Note: the PDK is modified. The flow below ran on ASAP7 with modified .lib files, in which the cells' delays, pin capacitances and power were randomly rescaled. The results are therefore not those of the original ASAP7. The other PDK files (.lef, .gds, wire RC) are unchanged.

===== config.mk =====
export PLATFORM = asap7
export DESIGN_NAME = mem_stream_reader
export DESIGN_NICKNAME = d
export VERILOG_FILES = /design/src/rtl/mem_stream_reader.sv
export SDC_FILE = /design/constraint.sdc
export NUM_CORES = 1
export LEC_CHECK = 0
export BC_NLDM_LIB_FILES = /design/modified/asap7sc7p5t_AO_RVT_FF_nldm_211120.lib /design/modified/asap7sc7p5t_INVBUF_RVT_FF_nldm_220122.lib /design/modified/asap7sc7p5t_OA_RVT_FF_nldm_211120.lib /design/modified/asap7sc7p5t_SIMPLE_RVT_FF_nldm_211120.lib /design/modified/asap7sc7p5t_SEQ_RVT_FF_nldm_220123.lib
export BUFFER_PORTS_ARGS = -buffer_cell BUFx2_ASAP7_75t_R
export CORE_ASPECT_RATIO = 0.5
export CORE_MARGIN = 1
export CORE_UTILIZATION = 42
export CORNER = BC
export CTS_CLUSTER_SIZE = 10
export DETAILED_ROUTE_END_ITERATION = 7
export HOLD_SLACK_MARGIN = 6.0
export PLACE_DENSITY = 0.65
export REMOVE_ABC_BUFFERS = 1
export SYNTH_ARGS = -nofsm -noshare
export SYNTH_HDL_FRONTEND = slang
export SYNTH_SLANG_ARGS = --single-unit

===== constraint.sdc =====
# times in ps, capacitances in fF
create_clock -name clk -period 258 [get_ports clk]
set_input_delay 38.7 -clock clk [delete_from_list [all_inputs] [get_ports clk]]
set_output_delay 38.7 -clock clk [all_outputs]
set_load 0.5 [all_outputs]

===== src/rtl/mem_stream_reader.sv =====
// Purpose : reads a contiguous range of 32-bit memory words and emits each one as four bytes, most significant byte first.
// Latency : the first byte is valid two cycles after start is accepted; each word costs one fetch cycle plus four stream cycles.
// Backpr. : out_data/out_valid hold while out_ready is low; no fetch takes place until the current word has fully drained.
//
// Ports:
//   clk, rst                   clock and synchronous active-high reset
//   start, base_addr,          command; sampled only while idle
//   word_count
//   mem_address, mem_wr,       memory initiator side (read-only: write lanes tied to 0)
//   mem_wrData0..3,
//   mem_rdData0..3             combinational read data, lane 0 = bits [31:24]
//   out_data, out_valid,       byte stream
//   out_ready
//   busy, done                 status: busy outside IDLE, done pulses once per command
module mem_stream_reader #(
    parameter int ADDR_W = 8,
    parameter int DATA_W = 8
) (
    input  logic              clk,
    input  logic              rst,
    input  logic              start,
    input  logic [ADDR_W-1:0] base_addr,
    input  logic [ADDR_W-1:0] word_count,
    output logic [ADDR_W-1:0] mem_address,
    output logic              mem_wr,
    output logic [DATA_W-1:0] mem_wrData0,
    output logic [DATA_W-1:0] mem_wrData1,
    output logic [DATA_W-1:0] mem_wrData2,
    output logic [DATA_W-1:0] mem_wrData3,
    input  logic [DATA_W-1:0] mem_rdData0,
    input  logic [DATA_W-1:0] mem_rdData1,
    input  logic [DATA_W-1:0] mem_rdData2,
    input  logic [DATA_W-1:0] mem_rdData3,
    output logic [DATA_W-1:0] out_data,
    output logic              out_valid,
    input  logic              out_ready,
    output logic              busy,
    output logic              done
);

    typedef enum logic [1:0] {
        S_IDLE,
        S_FETCH,
        S_STREAM,
        S_DONE
    } state_t;

    state_t                      state_q;
    logic [ADDR_W-1:0]           addr_q;
    logic [ADDR_W-1:0]           rem_q;
    // word_q[0] is lane 0 (the most significant byte), so idx_q walks MSB first.
    logic [3:0][DATA_W-1:0]      word_q;
    logic [1:0]                  idx_q;
    logic [DATA_W-1:0]           out_data_q;
    logic                        out_valid_q;
    logic                        busy_q;
    logic                        done_q;

    // The address register drives memory at all times; only the FETCH cycle
    // actually consumes the read data.
    assign mem_address = addr_q;
    assign mem_wr      = 1'b0;
    assign mem_wrData0 = '0;
    assign mem_wrData1 = '0;
    assign mem_wrData2 = '0;
    assign mem_wrData3 = '0;

    assign out_data  = out_data_q;
    assign out_valid = out_valid_q;
    assign busy      = busy_q;
    assign done      = done_q;

    always_ff @(posedge clk) begin
        if (rst) begin
            state_q     <= S_IDLE;
            addr_q      <= '0;
            rem_q       <= '0;
            word_q      <= '0;
            idx_q       <= '0;
            out_data_q  <= '0;
            out_valid_q <= 1'b0;
            busy_q      <= 1'b0;
            done_q      <= 1'b0;
        end else begin
            case (state_q)
                S_IDLE: begin
                    if (start) begin
                        addr_q <= base_addr;
                        rem_q  <= word_count;
                        busy_q <= 1'b1;
                        if (word_count == '0) begin
                            state_q <= S_DONE;
                            done_q  <= 1'b1;
                        end else begin
                            state_q <= S_FETCH;
                        end
                    end
                end

                S_FETCH: begin
                    word_q      <= {mem_rdData3, mem_rdData2, mem_rdData1, mem_rdData0};
                    idx_q       <= 2'd0;
                    out_data_q  <= mem_rdData0;
                    out_valid_q <= 1'b1;
                    state_q     <= S_STREAM;
                end

                S_STREAM: begin
                    if (out_ready) begin
                        if (idx_q != 2'd3) begin
                            idx_q      <= idx_q + 2'd1;
                            out_data_q <= word_q[idx_q + 2'd1];
                        end else begin
                            out_valid_q <= 1'b0;
                            rem_q       <= rem_q - 1'b1;
                            if (rem_q == ADDR_W'(1)) begin
                                state_q <= S_DONE;
                                done_q  <= 1'b1;
                            end else begin
                                // Wraps modulo 2^ADDR_W by plain overflow.
                                addr_q  <= addr_q + 1'b1;
                                state_q <= S_FETCH;
                            end
                        end
                    end
                end

                S_DONE: begin
                    done_q  <= 1'b0;
                    busy_q  <= 1'b0;
                    state_q <= S_IDLE;
                end

                default: state_q <= S_IDLE;
            endcase
        end
    end

endmodule


===== asap7_excerpts/config.mk =====
# Some lines of asap7/config.mk
# The design's config.mk overrides what is set with ?=.
export DONT_USE_CELLS          = *x1p*_ASAP7* *xp*_ASAP7*
export DONT_USE_CELLS          += SDF* ICG*
export PLACE_DENSITY ?= 0.60
export MIN_ROUTING_LAYER       ?= M2
export MIN_CLK_ROUTING_LAYER   ?= M4
export MAX_ROUTING_LAYER       ?= M7

===== asap7_excerpts/tech.lef =====
# Some lines of asap7/lef/asap7_tech_1x_201209.lef
LAYER M2
  TYPE ROUTING ;
  DIRECTION HORIZONTAL ;
  WIDTH 0.018 ;
  PITCH 0.045 0.036 ;
END M2
LAYER M3
  TYPE ROUTING ;
  DIRECTION VERTICAL ;
  PITCH 0.036 ;
  WIDTH 0.018 ;
END M3
LAYER M4
  TYPE ROUTING ;
  DIRECTION HORIZONTAL ;
  PITCH 0.048 ;
  WIDTH 0.024 ;
END M4
LAYER M5
  TYPE ROUTING ;
  DIRECTION VERTICAL ;
  PITCH 0.048 ;
  WIDTH 0.024 ;
END M5
LAYER M6
  TYPE ROUTING ;
  DIRECTION HORIZONTAL ;
  PITCH 0.064 ;
  WIDTH 0.032 ;
END M6
LAYER M7
  TYPE ROUTING ;
  DIRECTION VERTICAL ;
  PITCH 0.064 ;
  WIDTH 0.032 ;
  TYPE ROUTING ;
  DIRECTION VERTICAL ;
END M7
# Some lines of asap7/lef/asap7sc7p5t_28_R_1x_220121a.lef
SITE asap7sc7p5t
  CLASS CORE ;
  SIZE 0.054 BY 0.270 ;
END asap7sc7p5t

===== asap7_excerpts/setRC.tcl =====
# Some lines of asap7/setRC.tcl
# Resistance in kohm and capacitance in fF, per um of wire. Final timing uses extracted values instead.
set_layer_rc -layer M2 -resistance 4.62311E-02 -capacitance 1.84542E-01
set_layer_rc -layer M3 -resistance 3.63251E-02 -capacitance 1.53955E-01
set_layer_rc -layer M4 -resistance 2.03083E-02 -capacitance 1.89434E-01
set_layer_rc -layer M5 -resistance 1.93005E-02 -capacitance 1.71593E-01
set_layer_rc -layer M6 -resistance 1.18619E-02 -capacitance 1.76146E-01
set_layer_rc -layer M7 -resistance 1.25311E-02 -capacitance 1.47030E-01
set_wire_rc -signal -resistance 3.23151E-02 -capacitance 1.73323E-01
set_wire_rc -clock -resistance 5.13971E-02 -capacitance 1.44549E-01

===== asap7_excerpts/modified/cells.lib =====
/* modified .lib (not the original values) */
/* Excerpt of the modified library that the flow read. It holds, for a selection of cell families,
   the type with the most instances after synthesis. It also covers part of the worst setup path
   after synthesis. Some of that path's arcs have their delay table, with only the index points near
   the path's slews and loads. Of an arc's conditions, only those that set its delay on the path are
   kept. The other tables are samples, cut to their first index points. All files have the units and
   conditions of the first. Everything else is left out. */
/* /design/modified/asap7sc7p5t_AO_RVT_FF_nldm_211120.lib (modified) */
library (asap7sc7p5t_AO_RVT_FF_nldm_211120) {
  delay_model : table_lookup;
  capacitive_load_unit (1,ff);
  leakage_power_unit : "1pW";
  time_unit : "1ps";
  voltage_unit : "1V";
  nom_voltage : 0.77;
  lu_table_template (delay_template_7x7_x1) {
    variable_1 : input_net_transition;
    variable_2 : total_output_net_capacitance;
  }
  cell (AO21x1_ASAP7_75t_R) {
    area : 0.08748;
    leakage_power () {
      value : 159.109;
    }
    pin (Y) {
      direction : output;
      function : "(A1 * A2) + (B)";
      max_capacitance : 46.08;
      timing () {
        related_pin : "B";
        timing_sense : positive_unate;
        timing_type : combinational;
        when : "(!A1 * A2)";
        cell_rise (delay_template_7x7_x1) {
          index_1 ("10, 20");
          index_2 ("0.72, 1.44");
          values ( \
            "10.2937, 12.1264", \
            "12.1394, 14.01" \
          );
        }
      }
    }
    pin (A1) {
      direction : input;
      capacitance : 0.496006;
    }
    pin (A2) {
      direction : input;
      capacitance : 0.507338;
    }
    pin (B) {
      direction : input;
      capacitance : 0.50757;
    }
  }
  cell (AO32x2_ASAP7_75t_R) {
    area : 0.13122;
    pin (Y) {
      direction : output;
      function : "(A1 * A2 * A3) + (B1 * B2)";
      max_capacitance : 92.16;
      timing () {
        related_pin : "A3";
        timing_sense : positive_unate;
        timing_type : combinational;
        when : "(A1 * A2 * !B1 * !B2)";
        cell_rise (delay_template_7x7_x1) {
          index_1 ("10, 20, 40, 80");
          index_2 ("1.44, 2.88, 5.76");
          values ( \
            "18.968, 21.4769, 25.6391", \
            "20.1214, 22.6262, 26.7876", \
            "21.9451, 24.4789, 28.6392", \
            "24.8194, 27.4315, 31.7063" \
          );
        }
      }
    }
    pin (A1) {
      direction : input;
      capacitance : 0.449538;
    }
    pin (A2) {
      direction : input;
      capacitance : 0.375635;
    }
    pin (A3) {
      direction : input;
      capacitance : 0.413772;
    }
    pin (B1) {
      direction : input;
      capacitance : 0.389887;
    }
    pin (B2) {
      direction : input;
      capacitance : 0.354905;
    }
  }
}
/* /design/modified/asap7sc7p5t_INVBUF_RVT_FF_nldm_220122.lib (modified) */
library (asap7sc7p5t_INVBUF_RVT_FF_nldm_211120) {
  lu_table_template (delay_template_7x7_x1) {
    variable_1 : input_net_transition;
    variable_2 : total_output_net_capacitance;
  }
  power_lut_template (power_template_7x7_x1) {
    variable_1 : input_transition_time;
    variable_2 : total_output_net_capacitance;
  }
  cell (BUFx2_ASAP7_75t_R) {
    area : 0.0729;
    leakage_power () {
      value : 141.775;
    }
    pin (Y) {
      direction : output;
      function : "A";
      max_capacitance : 92.16;
      internal_power () {
        related_pin : "A";
        rise_power (power_template_7x7_x1) {
          index_1 ("5, 10, 20");
          index_2 ("1.44, 2.88, 5.76");
          values ( \
            "0.238825, 0.249724, 0.261292", \
            "0.231677, 0.241167, 0.252179", \
            "0.225607, 0.232238, 0.238136" \
          );
        }
      }
    }
    pin (A) {
      direction : input;
      capacitance : 0.432782;
    }
  }
  cell (BUFx6f_ASAP7_75t_R) {
    area : 0.1458;
    pin (Y) {
      direction : output;
      function : "A";
      max_capacitance : 184.32;
      timing () {
        related_pin : "A";
        timing_sense : positive_unate;
        timing_type : combinational;
        cell_rise (delay_template_7x7_x1) {
          index_1 ("5, 10, 20, 40");
          index_2 ("2.88, 5.76");
          values ( \
            "13.0801, 15.0676", \
            "14.9236, 16.901", \
            "17.8898, 19.8901", \
            "21.9534, 24.0098" \
          );
        }
      }
    }
    pin (A) {
      direction : input;
      capacitance : 0.99987;
    }
  }
  cell (INVx1_ASAP7_75t_R) {
    area : 0.04374;
    leakage_power () {
      value : 31.3116;
    }
    pin (Y) {
      direction : output;
      function : "!A";
      max_capacitance : 46.08;
      timing () {
        related_pin : "A";
        timing_sense : negative_unate;
        timing_type : combinational;
        cell_rise (delay_template_7x7_x1) {
          index_1 ("5, 10");
          index_2 ("0.72, 1.44, 2.88");
          values ( \
            "7.72209, 10.6583, 16.4079", \
            "9.9196, 13.1586, 18.8823" \
          );
        }
      }
    }
    pin (A) {
      direction : input;
      capacitance : 0.485438;
    }
  }
}
/* /design/modified/asap7sc7p5t_OA_RVT_FF_nldm_211120.lib (modified) */
library (asap7sc7p5t_OA_RVT_FF_nldm_211120) {
  lu_table_template (delay_template_7x7_x1) {
    variable_1 : input_net_transition;
    variable_2 : total_output_net_capacitance;
  }
  power_lut_template (power_template_7x7_x1) {
    variable_1 : input_transition_time;
    variable_2 : total_output_net_capacitance;
  }
  cell (OA211x2_ASAP7_75t_R) {
    area : 0.11664;
    leakage_power () {
      value : 146.127;
    }
    pin (Y) {
      direction : output;
      function : "(A1 * B * C) + (A2 * B * C)";
      max_capacitance : 92.16;
      timing () {
        related_pin : "A2";
        timing_sense : positive_unate;
        timing_type : combinational;
        cell_rise (delay_template_7x7_x1) {
          index_1 ("5, 10");
          index_2 ("1.44, 2.88");
          values ( \
            "16.8309, 19.4164", \
            "17.9005, 20.4466" \
          );
        }
      }
      internal_power () {
        related_pin : "C";
        when : "(!A1 * A2 * B)";
        rise_power (power_template_7x7_x1) {
          index_1 ("5, 10, 20");
          index_2 ("1.44, 2.88");
          values ( \
            "0.292664, 0.300315", \
            "0.28995, 0.297342", \
            "0.286581, 0.292826" \
          );
        }
      }
    }
    pin (A1) {
      direction : input;
      capacitance : 0.449168;
    }
    pin (A2) {
      direction : input;
      capacitance : 0.473448;
    }
    pin (B) {
      direction : input;
      capacitance : 0.362724;
    }
    pin (C) {
      direction : input;
      capacitance : 0.371227;
    }
  }
}
/* /design/modified/asap7sc7p5t_SIMPLE_RVT_FF_nldm_211120.lib (modified) */
library (asap7sc7p5t_SIMPLE_RVT_FF_nldm_250407) {
  lu_table_template (delay_template_7x7) {
    variable_1 : input_net_transition;
    variable_2 : total_output_net_capacitance;
  }
  cell (AND3x1_ASAP7_75t_R) {
    area : 0.08748;
    cell_leakage_power : 74.7995;
    leakage_power () {
      value : 74.7995;
    }
    pin (Y) {
      direction : output;
      function : "(A * B * C)";
      max_capacitance : 46.08;
    }
    pin (A) {
      direction : input;
      capacitance : 0.522658;
    }
    pin (B) {
      direction : input;
      capacitance : 0.489958;
    }
    pin (C) {
      direction : input;
      capacitance : 0.516334;
    }
  }
  cell (AND4x1_ASAP7_75t_R) {
    area : 0.10206;
    pin (Y) {
      direction : output;
      function : "(A * B * C * D)";
      max_capacitance : 46.08;
      timing () {
        related_pin : "A";
        timing_sense : positive_unate;
        timing_type : combinational;
        cell_rise (delay_template_7x7) {
          index_1 ("5, 10");
          index_2 ("0.72, 1.44, 2.88");
          values ( \
            "22.2701, 25.6459, 31.3127", \
            "23.6245, 26.9988, 32.6514" \
          );
        }
      }
    }
    pin (A) {
      direction : input;
      capacitance : 0.526072;
    }
    pin (B) {
      direction : input;
      capacitance : 0.491087;
    }
    pin (C) {
      direction : input;
      capacitance : 0.489689;
    }
    pin (D) {
      direction : input;
      capacitance : 0.504045;
    }
  }
  cell (AND5x2_ASAP7_75t_R) {
    area : 0.2916;
    pin (Y) {
      direction : output;
      function : "(A * B * C * D * E)";
      max_capacitance : 368.64;
      timing () {
        related_pin : "E";
        timing_sense : positive_unate;
        timing_type : combinational;
        cell_rise (delay_template_7x7) {
          index_1 ("20, 40");
          index_2 ("5.76, 11.52, 23.04");
          values ( \
            "44.4016, 55.0368, 73.9558", \
            "46.4635, 57.1186, 76.0659" \
          );
        }
      }
    }
    pin (A) {
      direction : input;
      capacitance : 0.869304;
    }
    pin (B) {
      direction : input;
      capacitance : 0.83088;
    }
    pin (C) {
      direction : input;
      capacitance : 0.856312;
    }
    pin (D) {
      direction : input;
      capacitance : 0.829672;
    }
    pin (E) {
      direction : input;
      capacitance : 0.820296;
    }
  }
  cell (NAND2x1_ASAP7_75t_R) {
    area : 0.08748;
    cell_leakage_power : 135.822;
    leakage_power () {
      value : 135.822;
    }
    pin (Y) {
      direction : output;
      function : "(!A) + (!B)";
      max_capacitance : 46.08;
      timing () {
        related_pin : "A";
        timing_sense : negative_unate;
        timing_type : combinational;
        cell_rise (delay_template_7x7) {
          index_1 ("5, 10, 20");
          index_2 ("0.72, 1.44, 2.88");
          values ( \
            "7.67739, 9.65963, 13.5128", \
            "9.30004, 11.2941, 15.1735", \
            "12.1714, 14.544, 18.5764" \
          );
        }
      }
    }
    pin (A) {
      direction : input;
      capacitance : 0.798445;
    }
    pin (B) {
      direction : input;
      capacitance : 0.799607;
    }
  }
  cell (NOR2x1_ASAP7_75t_R) {
    area : 0.08748;
    cell_leakage_power : 50.0015;
    leakage_power () {
      value : 50.0015;
    }
    pin (Y) {
      direction : output;
      function : "(!A * !B)";
      max_capacitance : 46.08;
      timing () {
        related_pin : "A";
        timing_sense : negative_unate;
        timing_type : combinational;
        cell_rise (delay_template_7x7) {
          index_1 ("5, 10");
          index_2 ("0.72, 1.44, 2.88");
          values ( \
            "8.64918, 11.0573, 15.7671", \
            "10.2028, 12.6877, 17.4211" \
          );
        }
      }
    }
    pin (A) {
      direction : input;
      capacitance : 1.05676;
    }
    pin (B) {
      direction : input;
      capacitance : 1.07106;
    }
  }
  cell (OR3x1_ASAP7_75t_R) {
    area : 0.08748;
    cell_leakage_power : 109.21;
    leakage_power () {
      value : 109.21;
    }
    pin (Y) {
      direction : output;
      function : "(A) + (B) + (C)";
      max_capacitance : 46.08;
      timing () {
        related_pin : "A";
        timing_sense : positive_unate;
        timing_type : combinational;
        cell_rise (delay_template_7x7) {
          index_1 ("5, 10");
          index_2 ("0.72, 1.44, 2.88");
          values ( \
            "8.68741, 10.4975, 13.8902", \
            "9.91121, 11.7236, 15.1229" \
          );
        }
      }
    }
    pin (A) {
      direction : input;
      capacitance : 0.477197;
    }
    pin (B) {
      direction : input;
      capacitance : 0.447627;
    }
    pin (C) {
      direction : input;
      capacitance : 0.471776;
    }
  }
  cell (TIELOx1_ASAP7_75t_R) {
    area : 0.04374;
    cell_leakage_power : 1.49701;
    leakage_power () {
      value : 1.49701;
    }
    pin (L) {
      direction : output;
      function : "0";
    }
  }
}
/* /design/modified/asap7sc7p5t_SEQ_RVT_FF_nldm_220123.lib (modified) */
library (asap7sc7p5t_SEQ_RVT_FF_nldm_220123) {
  lu_table_template (delay_template_7x7) {
    variable_1 : input_net_transition;
    variable_2 : total_output_net_capacitance;
  }
  power_lut_template (passive_power_template_7x1) {
    variable_1 : input_transition_time;
  }
  cell (DFFHQNx1_ASAP7_75t_R) {
    area : 0.2916;
    leakage_power () {
      value : 146.177;
    }
    pin (QN) {
      direction : output;
      function : "IQN";
      max_capacitance : 46.08;
      timing () {
        related_pin : "CLK";
        timing_sense : non_unate;
        timing_type : rising_edge;
        cell_rise (delay_template_7x7) {
          index_1 ("5, 10");
          index_2 ("0.72, 1.44");
          values ( \
            "47.2569, 51.9207", \
            "49.4589, 54.067" \
          );
        }
      }
    }
    pin (CLK) {
      direction : input;
      capacitance : 0.448929;
      internal_power () {
        when : "(!D * !QN)";
        fall_power (passive_power_template_7x1) {
          index_1 ("5, 10, 20");
          values ( \
            "1.1971, 1.18744, 1.17884" \
          );
        }
      }
    }
    pin (D) {
      direction : input;
      capacitance : 0.534361;
    }
    ff (IQN,IQNN) {
      clocked_on : "CLK";
      next_state : "!D";
    }
  }
}

# results with the modified .lib
=== Use of the excerpt's cells after synthesis ===
{| class="wikitable"
|+ Cells by type
! cell type !! count !! area (sq um)
|-
| BUFx2 || 95 || 6.926
|-
| DFFHQNx1 || 63 || 18.371
|-
| OA211x2 || 53 || 6.182
|-
| INVx1 || 45 || 1.968
|-
| NAND2x1 || 42 || 3.674
|-
| AO21x1 || 41 || 3.587
|-
| OR3x1 || 20 || 1.750
|-
| AND3x1 || 13 || 1.137
|-
| NOR2x1 || 8 || 0.700
|-
| BUFx6f || 3 || 0.437
|-
| AND4x1 || 2 || 0.204
|-
| AND5x2 || 1 || 0.292
|-
| AO32x2 || 1 || 0.131
|-
| TIELOx1 || 1 || 0.044
|-
| other types (22) || 79 || 8.763
|-
| total || 467 || 54.165
|}

=== Slew, load and delay along the worst setup path after synthesis ===
OpenSTA, ideal clock, no wires.

* Path type: register -> register
* Clock arrival at the launching flip-flop: 0.0 ps

{| class="wikitable"
|+ Arcs
! cell type !! pins !! transitions !! input transition (ps) !! fanout !! output load (fF) !! cell delay (ps)
|-
| DFFHQNx1 || CLK to QN || rise to rise || 0.0 || 1 || 1.00 || 46.9
|-
| BUFx6f || A to Y || rise to rise || 20.3 || 7 || 4.04 || 18.7
|-
| AND4x1 || A to Y || rise to rise || 9.1 || 3 || 2.11 || 29.4
|-
| AND5x2 || E to Y || rise to rise || 22.2 || 7 || 4.01 || 41.4
|-
| AO32x2 || A3 to Y || rise to rise || 23.2 || 6 || 3.01 || 23.1
|-
| AO21x1 || B to Y || rise to rise || 13.9 || 1 || 0.47 || 10.4
|-
| OA211x2 || A2 to Y || rise to rise || 5.9 || 1 || 1.00 || 16.2
|-
| BUFx6f || A to Y || rise to rise || 8.5 || 1 || 0.53 || 12.8
|}

* Data arrival time: 198.9 ps
* Required time: 237.2 ps
* Slack: 38.3 ps

# results with the modified .lib
==> metrics.txt <==
# TYPE chip_impl_metric gauge
chip_impl_info{name="run_status",value="finished, final reports clean"} 1
chip_impl_metric{name="cp_num_buf_inv",unit=""} 1
chip_impl_info{name="final_cell_mix",value="BUFx2_ASAP7_75t_R, DFFHQNx1_ASAP7_75t_R, OA211x2_ASAP7_75t_R, INVx1_ASAP7_75t_R, NAND2x1_ASAP7_75t_R"} 1
chip_impl_metric{name="drtAntennaViolNets",unit=""} 0
chip_impl_info{name="worst_path_top_cell_family_by_delay",value="simple AND/OR/NAND/NOR gates"} 1
chip_impl_metric{name="timing.critical_path.arrival",unit="ps"} 271
chip_impl_info{name="startpoint_type",value="flip-flop"} 1
chip_impl_metric{name="numPlacedInstances",unit=""} 536
chip_impl_metric{name="final_setup_violations",unit=""} 0
chip_impl_metric{name="clock_tree.buffer_depth",unit=""} 2
chip_impl_info{name="path_class",value="flip-flop to flip-flop"} 1
chip_impl_metric{name="timing.final.crit_share",unit=""} 0.885
chip_impl_metric{name="synth-seq-area-share",unit=""} 0.339
chip_impl_metric{name="power_density",unit="nW/um^2"} 19100
chip_impl_metric{name="antenna_cells",unit=""} 0
chip_impl_info{name="mostFrequentLayoutCell",value="BUFx2_ASAP7_75t_R"} 1
chip_impl_metric{name="netlist_area",unit="um^2"} 54.2
chip_impl_metric{name="cp_max_fo",unit=""} 28
chip_impl_metric{name="fmax",unit="GHz"} 4.38
chip_impl_metric{name="routed_wl",unit="mm"} 1.10
chip_impl_metric{name="synth.yosys.warnings",unit=""} 1
chip_impl_metric{name="floorplan.die_area",unit="um^2"} 181
chip_impl_metric{name="grt_pass1_wl",unit="mm"} 1.76
chip_impl_metric{name="wl_m4",unit="um"} 120
chip_impl_metric{name="die_width",unit="um"} 18.1
chip_impl_metric{name="critical_path.max_stage_delay",unit="ps"} 54
chip_impl_info{name="worstHoldPathType",value="input pin to flip-flop"} 1
chip_impl_metric{name="io_buffers",unit=""} 70
chip_impl_metric{name="cts_hold_repair.buffers",unit=""} 28
chip_impl_metric{name="final_net_count",unit=""} 574
chip_impl_metric{name="clk_transition_reported_paths",unit="ps"} 16
chip_impl_metric{name="max-slew-margin-rel",unit=""} 0.728
chip_impl_info{name="worstSetupEndpointType",value="flip-flop"} 1
chip_impl_metric{name="vias_per_cell",unit=""} 6.89
chip_impl_metric{name="cts-htree-levels",unit=""} 3
chip_impl_metric{name="routed-wl-m3",unit="um"} 481
chip_impl_metric{name="async_reset_ff_frac",unit=""} 0
chip_impl_metric{name="worst_setup_slack_after_layout",unit="ps"} 29.7
chip_impl_info{name="cell_chain_critical_path",value="BUFx3, AND4x1, NOR2x1, NOR2x1, AO21x1"} 1
chip_impl_metric{name="number_of_standard_cells_after_synthesis",unit=""} 467
chip_impl_metric{name="total_power",unit="uW"} 1130
chip_impl_metric{name="drive_gt1_frac",unit=""} 0.418
chip_impl_metric{name="start_util",unit=""} 0.433
chip_impl_metric{name="wl_m2",unit="um"} 438
chip_impl_metric{name="max-vdd-ir-drop",unit="V"} 0.00418
chip_impl_metric{name="io_pins",unit=""} 104
chip_impl_metric{name="postCtsSetupRepairBufs",unit=""} 0
chip_impl_metric{name="clkLatencyLatePin",unit="ps"} 52
chip_impl_info{name="worst_path_max_delay_cell",value="DFFHQNx1_ASAP7_75t_R"} 1
chip_impl_metric{name="drv_cap",unit=""} 0
chip_impl_metric{name="final-max-slew-violation-count",unit=""} 0
chip_impl_metric{name="finish.cell_count_without_fillers",unit=""} 584
chip_impl_metric{name="floorplan.die.height",unit="um"} 10.0
chip_impl_metric{name="first_global_vias",unit=""} 3895
chip_impl_metric{name="detailedRoute.firstPassIterationCount",unit=""} 4
chip_impl_metric{name="grt_start_max_net_pins",unit=""} 39
chip_impl_metric{name="worstMarginPinSlew",unit="ps"} 86.9
chip_impl_metric{name="cts.repair.resized",unit=""} 0
chip_impl_metric{name="post-route-drc-count",unit=""} 0
chip_impl_metric{name="total_leakage_power",unit="uW"} 0.0494
chip_impl_metric{name="numCtsBuffers",unit=""} 9
chip_impl_metric{name="wire_per_inst",unit="um"} 1.88
chip_impl_metric{name="detailedPlacementHpwl",unit="um"} 760
chip_impl_metric{name="globalRouteOverflowTotal",unit=""} 0
chip_impl_info{name="timing.critical_path.mode_cell",value="NOR2x1_ASAP7_75t_R"} 1
chip_impl_metric{name="cts_sinks",unit=""} 63
chip_impl_metric{name="fp.coreArea",unit="um^2"} 125
chip_impl_metric{name="drt-initial-drc-count",unit=""} 111
chip_impl_metric{name="syn2layout_area_growth",unit="%"} 9.47
chip_impl_info{name="tritoncts",value="built"} 1
chip_impl_metric{name="synthesis.area_per_instance",unit="um^2"} 0.116
chip_impl_metric{name="pre_cts_ws",unit="ps"} 27.8
chip_impl_metric{name="place.gp.congestion",unit=""} 0.572
chip_impl_metric{name="synth.ff_latch_count",unit=""} 63
chip_impl_metric{name="post_synthesis_cell_type_count",unit=""} 36
chip_impl_info{name="ys.flop_type",value="DFFHQNx1_ASAP7_75t_R"} 1
chip_impl_metric{name="final_hold_viol_count",unit=""} 0
chip_impl_info{name="unrepaired_setup_endpoints_after_global_routing",value="false"} 1
chip_impl_info{name="clock_tree.root_cell",value="BUFx4_ASAP7_75t_R"} 1
chip_impl_metric{name="required",unit="ps"} 301
chip_impl_metric{name="worst_clock_skew",unit="ps"} 2.65
chip_impl_metric{name="fp_rows",unit=""} 29
chip_impl_metric{name="groute.usage.overall",unit=""} 0.0759
chip_impl_metric{name="routed-via-count",unit=""} 4024
chip_impl_metric{name="fin_crit",unit="ps"} 228
-- kinds of logic after synthesis --
logic type | after synthesis | share of synthesized area
buffers and inverters | 152 | 0.188
AND/OR/NAND/NOR | 113 | 0.195
AO/OA/AOI/OAI | 138 | 0.277
flip-flops | 63 | 0.339
other | 1 | 0.000808
-- flip-flops by register name, summed over array words and instances (netlist names) --
signal,count
word_q,32
mem_address,8
out_data,8
rem_q,8
idx_q,2
state_q,2
busy,1
done,1
out_valid,1
-- power breakdown --
part,switching (uW),internal [uW],leakage (uW)
clock network,120,111,0.00149
registers,16.1,671,0.00995
logic,86.6,130,0.0380
-- through the flow --
stage,utilization,TNS (ps),hold WS (ps),cell area [um^2]
CTS,0.471,0,6.81,58.9
floorplan,-,-940,29.2,47.5
global route,0.474,0,7.71,59.3
detailed placement,0.443,0,48.8,55.5
finish,0.474,0,8.41,59.3
global placement,0.443,0,49.3,55.5
-- final timing paths --
path / depth (start not counted) / slack (ps) / from / end
setup / recovery: 5 / 30 / state_q[0] / out_data[6]
hold / removal: 4 / 8 / word_count[1] / rem_q[1]
setup reg to reg: 5 / 30 / state_q[0] / out_data[6]
hold reg to reg: 1 / 49 / rem_q[5] / rem_q[5]
-- final cells by class --
class | instances | area (um^2)
clock buffer | 10 | 1.02
clock inverter | 5 | 0.379
fill | 661 | 65.9
inverter | 47 | 2.08
multi-input combinational | 251 | 25.6
sequential | 63 | 18.4
tap | 58 | 1.69
tie | 33 | 1.44
timing repair buffer | 117 | 8.73
-- cells in the mapped netlist (2+ instances only) --
cell type,number,share of area
AND2x2_ASAP7_75t_R,7,0.011
AND3x1_ASAP7_75t_R,13,0.021
AND4x1_ASAP7_75t_R,2,0.0038
AND4x2_ASAP7_75t_R,3,0.0065
AND5x1_ASAP7_75t_R,2,0.0043
AO21x1_ASAP7_75t_R,41,0.066
AO22x1_ASAP7_75t_R,2,0.0048
AO32x1_ASAP7_75t_R,9,0.019
AOI21x1_ASAP7_75t_R,10,0.022
AOI221x1_ASAP7_75t_R,2,0.0075
BUFx2_ASAP7_75t_R,95,0.13
BUFx3_ASAP7_75t_R,5,0.0081
BUFx6f_ASAP7_75t_R,3,0.0081
DFFHQNx1_ASAP7_75t_R,63,0.34
INVx1_ASAP7_75t_R,45,0.036
INVx2_ASAP7_75t_R,2,0.0022
NAND2x1_ASAP7_75t_R,42,0.068
NOR2x1_ASAP7_75t_R,8,0.013
OA211x2_ASAP7_75t_R,53,0.11
OA21x2_ASAP7_75t_R,13,0.024
OAI21x1_ASAP7_75t_R,5,0.011
OR2x2_ASAP7_75t_R,4,0.0065
OR3x1_ASAP7_75t_R,20,0.032
OR4x1_ASAP7_75t_R,6,0.011
-- layer usage --
metal	track usage	part of all wire	vias to the layer above
M7	0	0	-
M6	0	0	0
M5	0.0296	0.053	0
M4	0.0334	0.11	69
M3	0.143	0.44	238
M2	0.165	0.40	2100
M1	-	-	1617
-- tightest hold or removal path, cell delays in order --
cell and delay, ps:
BUFx2_ASAP7_75t_R 14, NAND2x1_ASAP7_75t_R 8, AO21x1_ASAP7_75t_R 12, AOI21x1_ASAP7_75t_R 5
(Power assumes the default switching activity.)
